===== config.mk =====
export PLATFORM = asap7
export DESIGN_NAME = mem_port_arbiter
export DESIGN_NICKNAME = d
export VERILOG_FILES = /design/src/rtl/mem_port_arbiter.sv
export SDC_FILE = /design/constraint.sdc
export NUM_CORES = 1
export LEC_CHECK = 0
export BUFFER_PORTS_ARGS = -buffer_cell BUFx2_ASAP7_75t_R
export CAP_MARGIN = 0
export CORE_AREA = 2 2 14.9 15.1
export CORNER = TC
export CTS_BUF_LIST = BUFx16f_ASAP7_75t_R
export DETAILED_ROUTE_END_ITERATION = 10
export DIE_AREA = 0 0 16.9 17.1
export MAX_ROUTING_LAYER = M5
export PLACE_DENSITY_LB_ADDON = 0.25
export SLEW_MARGIN = 20
export SYNTH_ARGS = -nofsm -noshare
export SYNTH_HDL_FRONTEND = slang
export SYNTH_SLANG_ARGS = --single-unit

===== constraint.sdc =====
# times in ps, capacitances in fF
create_clock -name CLK -period 560 [get_ports CLK]
set_clock_uncertainty 10 [all_clocks]
set_input_delay 28 -clock CLK [delete_from_list [all_inputs] [get_ports CLK]]
set_output_delay 28 -clock CLK [all_outputs]
set_load 1 [all_outputs]

===== src/rtl/mem_port_arbiter.sv =====
// rtl/mem_port_arbiter.sv - fetch/data arbiter sharing one fixed-latency single-ported memory
module mem_port_arbiter #(
  parameter int AW   = 32,
  parameter int DW   = 32,
  parameter int LAT  = 2,
  parameter int PRIO = 0
) (
  input  logic          CLK,
  input  logic          Reset,
  input  logic          i_req,
  input  logic [AW-1:0] i_addr,
  output logic          i_ack,
  output logic [DW-1:0] i_rdata,
  input  logic          d_req,
  input  logic          d_we,
  input  logic [AW-1:0] d_addr,
  input  logic [DW-1:0] d_wdata,
  output logic          d_ack,
  output logic [DW-1:0] d_rdata,
  output logic [AW-1:0] mem_addr,
  output logic [DW-1:0] mem_wdata,
  output logic          mem_nRD,
  output logic          mem_nWR,
  input  logic [DW-1:0] mem_rdata,
  output logic          busy
);
  localparam int CW = $clog2(LAT) + 1;
  localparam logic OWN_FETCH = 1'b0;
  localparam logic OWN_DATA  = 1'b1;

  typedef enum logic [1:0] {IDLE, ACCESS, RESP} state_t;

  state_t        state_q;
  logic          owner_q;
  logic          we_q;
  logic          last_owner_q;
  logic [CW-1:0] cnt_q;
  logic          grant_data_d;

  // Round-robin hands a tie to whichever port did not own the previous access.
  always_comb begin
    grant_data_d = 1'b0;
    if (d_req && !i_req) begin
      grant_data_d = 1'b1;
    end else if (d_req && i_req) begin
      grant_data_d = (PRIO != 0) ? 1'b1 : (last_owner_q == OWN_FETCH);
    end
  end

  always_ff @(posedge CLK) begin
    if (Reset) begin
      state_q      <= IDLE;
      owner_q      <= OWN_FETCH;
      we_q         <= 1'b0;
      last_owner_q <= OWN_DATA;
      cnt_q        <= '0;
      i_ack        <= 1'b0;
      d_ack        <= 1'b0;
      i_rdata      <= '0;
      d_rdata      <= '0;
      mem_addr     <= '0;
      mem_wdata    <= '0;
      mem_nRD      <= 1'b1;
      mem_nWR      <= 1'b1;
      busy         <= 1'b0;
    end else begin
      i_ack <= 1'b0;
      d_ack <= 1'b0;
      case (state_q)
        IDLE: begin
          if (i_req || d_req) begin
            owner_q  <= grant_data_d;
            we_q     <= grant_data_d & d_we;
            mem_addr <= grant_data_d ? d_addr : i_addr;
            if (grant_data_d) begin
              mem_wdata <= d_wdata;
            end
            mem_nRD <= grant_data_d & d_we;
            mem_nWR <= ~(grant_data_d & d_we);
            cnt_q   <= '0;
            busy    <= 1'b1;
            state_q <= ACCESS;
          end
        end
        ACCESS: begin
          cnt_q <= cnt_q + CW'(1);
          // Read data is valid at the end of the last strobe cycle.
          if (cnt_q == CW'(LAT - 1)) begin
            if (!we_q) begin
              if (owner_q == OWN_DATA) begin
                d_rdata <= mem_rdata;
              end else begin
                i_rdata <= mem_rdata;
              end
            end
            mem_nRD      <= 1'b1;
            mem_nWR      <= 1'b1;
            i_ack        <= (owner_q == OWN_FETCH);
            d_ack        <= (owner_q == OWN_DATA);
            last_owner_q <= owner_q;
            state_q      <= RESP;
          end
        end
        RESP: begin
          busy    <= 1'b0;
          state_q <= IDLE;
        end
        default: state_q <= IDLE;
      endcase
    end
  end
endmodule


# == Word level (Yosys, flattened, before mapping) ==
# Index checks and enable logic that the tools add are counted.
# op_classes
addsub,1
eq_ne,5
n_mux,15
n_bitwise,7
reduce_logical,17
# ops
op,count
$mux 32,1
$reduce_and 2->1,5
$pmux 2 s2,2
$reduce_and 4->1,2
$mux 1,6
$mux 2,3
$not 1->1,6
$pmux 1 s2,3
$reduce_and 3->1,2
$eq 2x1->1 const B,2
$ne 2x2->1 const B,2
$reduce_bool 2->1,2
$reduce_or 3->1,1
$add 2x1->2 const B,1
$eq 2x2->1 const B,1
$logic_and 1x1->1,2
$logic_not 2->1,1
$and 1x1->1,1
$logic_not 1->1,1
$logic_or 1x1->1,1
# totals
regBits,140
inputBits,133
out_inout_bits,133
elab_cells,59

# == Logic depth before layout (Yosys ltp) ==
# depth
depth_word,7
depth_mapped,6
ltp_nobuf,4

# == Worst setup path before layout ==
# Ideal clock, no wire load.
# synth_path
kind,register to register
start,register state_q[0]
end,register d_rdata[14]
setup_ps,20.1
arrival_ps,225.3
required_ps,529.9
slack_ps,304.6
stages_incl_launch_ff,7
n_path_buf,2
synth_period_minus_slack_ps,255.4
path_cell_list,DFFHQNx1 -> OR2x2 -> OR4x1 -> BUFx6f -> BUFx12f -> NAND2x1 -> OA211x2
# synth_between
elab_chain_len,2
# synth_lines
element,line,text
from (decl),33,state_t state_q;
from (signal assigned),52,state_q <= IDLE;
from (signal assigned),82,state_q <= ACCESS;
from (signal assigned),101,state_q <= RESP;
$eq 2x1->1,69,case (state_q)
$reduce_and 4->1 (no source line),-,
to (signal assigned),91,d_rdata <= mem_rdata;
to (decl),19,"output logic [DW-1:0] d_rdata,"
# No other way between the ends.
# A chain may end at the register's enable or synchronous reset.

# == Worst setup path in the final report ==
# layout_path
start,register state_q[0]
end,register i_rdata[26]
# layout_between
elab_chain_len,2
# layout_lines
element,line,text
$eq 2x1->1,69,
$reduce_and 4->1 (no source line),-,
to (signal assigned),93,i_rdata <= mem_rdata;
to (decl),13,"output logic [DW-1:0] i_rdata,"
# No other way between the ends.

==> results.txt <==
total clock sinks: 140
Remaining Overflow, GRT: 0
die area: 289 sq um
worst-path maximum fanout: 43
Setup crit end kind: register
CTS tree: built
Slew @ Worst Pin: 229 ps
worst-path cell chain: OR2x2, OR4x1, BUFx6f, NAND2x1, OA211x2
Pleak: 118 nW
Diodes inserted: 0
Setup Buffers After CTS: 0
CORE AREA: 162 sq um
Post-Synthesis Cells: 689
Die H: 17.1 microns
all-layer global routing usage: 12.2%
max cap viols: 0
ranking of synthesized cells by area: DFFHQNx1, OA211x2, NAND2x1
largest net degree at the start of global routing: 80
share of cells above drive strength 1: 58.9%
fin crit period: 365 ps
CTS max path bufs: 2
crit path DAT: 396 ps
final setup fails: 0
initial DRC count: 225
pwr dens: 7110 nW/um^2
Max stage delay on crit path: 102 ps
clk slew on worst S/H paths: 12 ps
Yosys top cell area share: 46.6%
Initial Util: 54.0%
Remaining DRCs: 0
Distinct cells, synth: 22
warnings from Yosys: 1
later-pin clock latency in the skew report: 58 ps
vias after detailed routing: 7,113
Syn Area/Cell: 0.127 sq um
slew margin rel.: 28.3%
CP Class: reg -> reg
drt pass-1 iters: 4
run status: finished clean
Core Rows: 47
Synth area leader: DFFHQNx1
port bufs: 265
Final #Nets: 1,173
simple-gate share of the synthesized area: 15.1%
setup TNS: 0 ps
crit path launch type: register
I/O pin count: 266
Yosys reg bits: 140
Compound-Gate Fraction of Synth Area: 25.5%
Via density: 6.21
filler cell count: 780
Routed WL: 2320 microns
Crit path max-delay family: simple AND/OR/NAND/NOR gates
vias in the first global route: 6,694
Die W: 16.9 microns
register area share after synthesis: 46.6%
mapped cell area: 87.7 sq um
adder-cell area share of the yosys netlist: 0%
Slew Viols, Final: 0
crit share post-route: 65.1%
largest family of logic cells by synthesized area: compound AO/OA/AOI/OAI gates
post-route ant nets: 0
Min-Delay Path Class: in -> reg
final core utilization: 74.5%
TritonCTS buffer count: 17
clk root buf: BUFx16f
CTS resizes: 0
first-pass GRT wire length: 3450 microns
Layout area overhead: 38.0%
Post-DP HPWL: 1650 microns
htree depth: 4
WP buf/inv: 1
RSZ-0062 raised after global routing: no
gpl congestion: 0.602
required time of the critical path: 592 ps
Max Freq: 2740 MHz
WL/cell: 2.03 microns
post-synthesis xor/xnor area fraction: 0%
Max IR drop VDD: 3750 uV
worst-path cell with the longest stage delay: OR4x1
Final Hold Fails: 0
Mapped Nets: 822
area by class of cell:
class                      count  area, sq um  share of cell area (%)
inverter                     142         6.23                    5.15
clock inverter                11        0.933                   0.771
timing repair buffer         382         28.3                    23.4
tap                           94         2.74                    2.27
sequential                   140         40.8                    33.7
clock buffer                  20         6.42                    5.30
multi-input combinational    357         35.5                    29.4
repair_timing:
action | 4_1_cts | 5_1_grt
setup endpoints to repair | 0 | 0
hold buffers | 88 | 21
hold endpoints to repair | 118 | 18
sequential cells by signal (all words and copies together), names as in the netlist:
| signal | cells |
|---|---|
| mem_nWR | 1 |
| state_q | 2 |
| we_q | 1 |
| cnt_q | 2 |
| d_rdata | 32 |
| i_ack | 1 |
| mem_nRD | 1 |
| busy | 1 |
| owner_q | 1 |
| d_ack | 1 |
| mem_addr | 32 |
| mem_wdata | 32 |
| i_rdata | 32 |
| last_owner_q | 1 |
worst register-to-register path: stages (launching register included):
cell and delay [ps]:
DFFHQNx1 69, OR2x2 38, OR4x1 102, BUFx6f 66, NAND2x1 36, OA211x2 29
report_power, final:
| part | internal, mW | total [mW] | switching, mW |
|---|---|---|---|
| logic | 0.0791 | 0.136 | 0.0571 |
| clock network | 0.252 | 0.391 | 0.139 |
| registers | 0.324 | 0.333 | 0.00889 |
| total | 0.655 | 0.860 | 0.205 |
final timing paths:
| check | slack, ps | endpoint | depth (start not counted) | from |
|---|---|---|---|---|
| setup / recovery | 195 | i_rdata[26] | 5 | state_q[0] |
| hold / removal | 3 | mem_addr[6] | 3 | d_addr[6] |
| setup reg to reg | 195 | i_rdata[26] | 5 | state_q[0] |
| hold reg to reg | 59 | i_ack | 1 | owner_q |
cells in the mapped netlist:
| cell | number |
|---|---|
| BUFx6f | 2 |
| AOI21x1 | 2 |
| NAND3x1 | 1 |
| AO211x2 | 1 |
| OR3x1 | 3 |
| OA21x2 | 70 |
| DFFHQNx1 | 140 |
| INVx1 | 142 |
| BUFx2 | 31 |
| NAND2x1 | 100 |
| OR4x1 | 2 |
| OR2x4 | 1 |
| OAI21x1 | 3 |
| OA211x2 | 97 |
| AND4x1 | 2 |
| NOR2x1 | 2 |
| OR2x2 | 2 |
| AND2x2 | 35 |
| BUFx12f | 6 |
| AND3x1 | 1 |
| AO21x1 | 35 |
| BUFx3 | 11 |
layout by cell type (no fill, tap or decap), types with 3 or more instances in the layout:
cell type	count
BUFx2	374
INVx2	4
INVx5	3
AO21x1	35
OA21x2	70
BUFx16f	20
OAI21x1	3
BUFx6f	6
AND2x2	35
INVx3	3
DFFHQNx1	140
OR3x1	3
NAND2x1	100
OA211x2	97
INVx1	141
through the flow:
step	hold slack [ps]	area [sq um]	setup slack (ps)	instances	total power, mW
4_1_cts	0.0198	119	205	1125	0.860
5_1_grt	-0.0992	121	187	1146	0.880
6_report	2.61	121	195	1146	0.860
2_1_floorplan	34.2	87.7	305	689	0.421
3_3_place_gp	42.9	105	209	1002	0.460
3_5_place_dp	43.0	106	205	1006	0.462
cell families (layout without fill, tap and decap cells):
logic type             after synthesis  in the layout
AO/OA/AOI/OAI                      208            208
buffers and inverters              192            555
flip-flops                         140            140
AND/OR/NAND/NOR                    149            149
routing by layer:
metal	vias up	GRT usage [%]	wire, microns
M4	162	5.89	332
M6	0	-	0
M5	0	4.68	176
M1	2906	-	-
M2	3534	18.3	793
M7	-	-	0
M3	511	17.4	1020
Power figures use the tool's default switching activity.
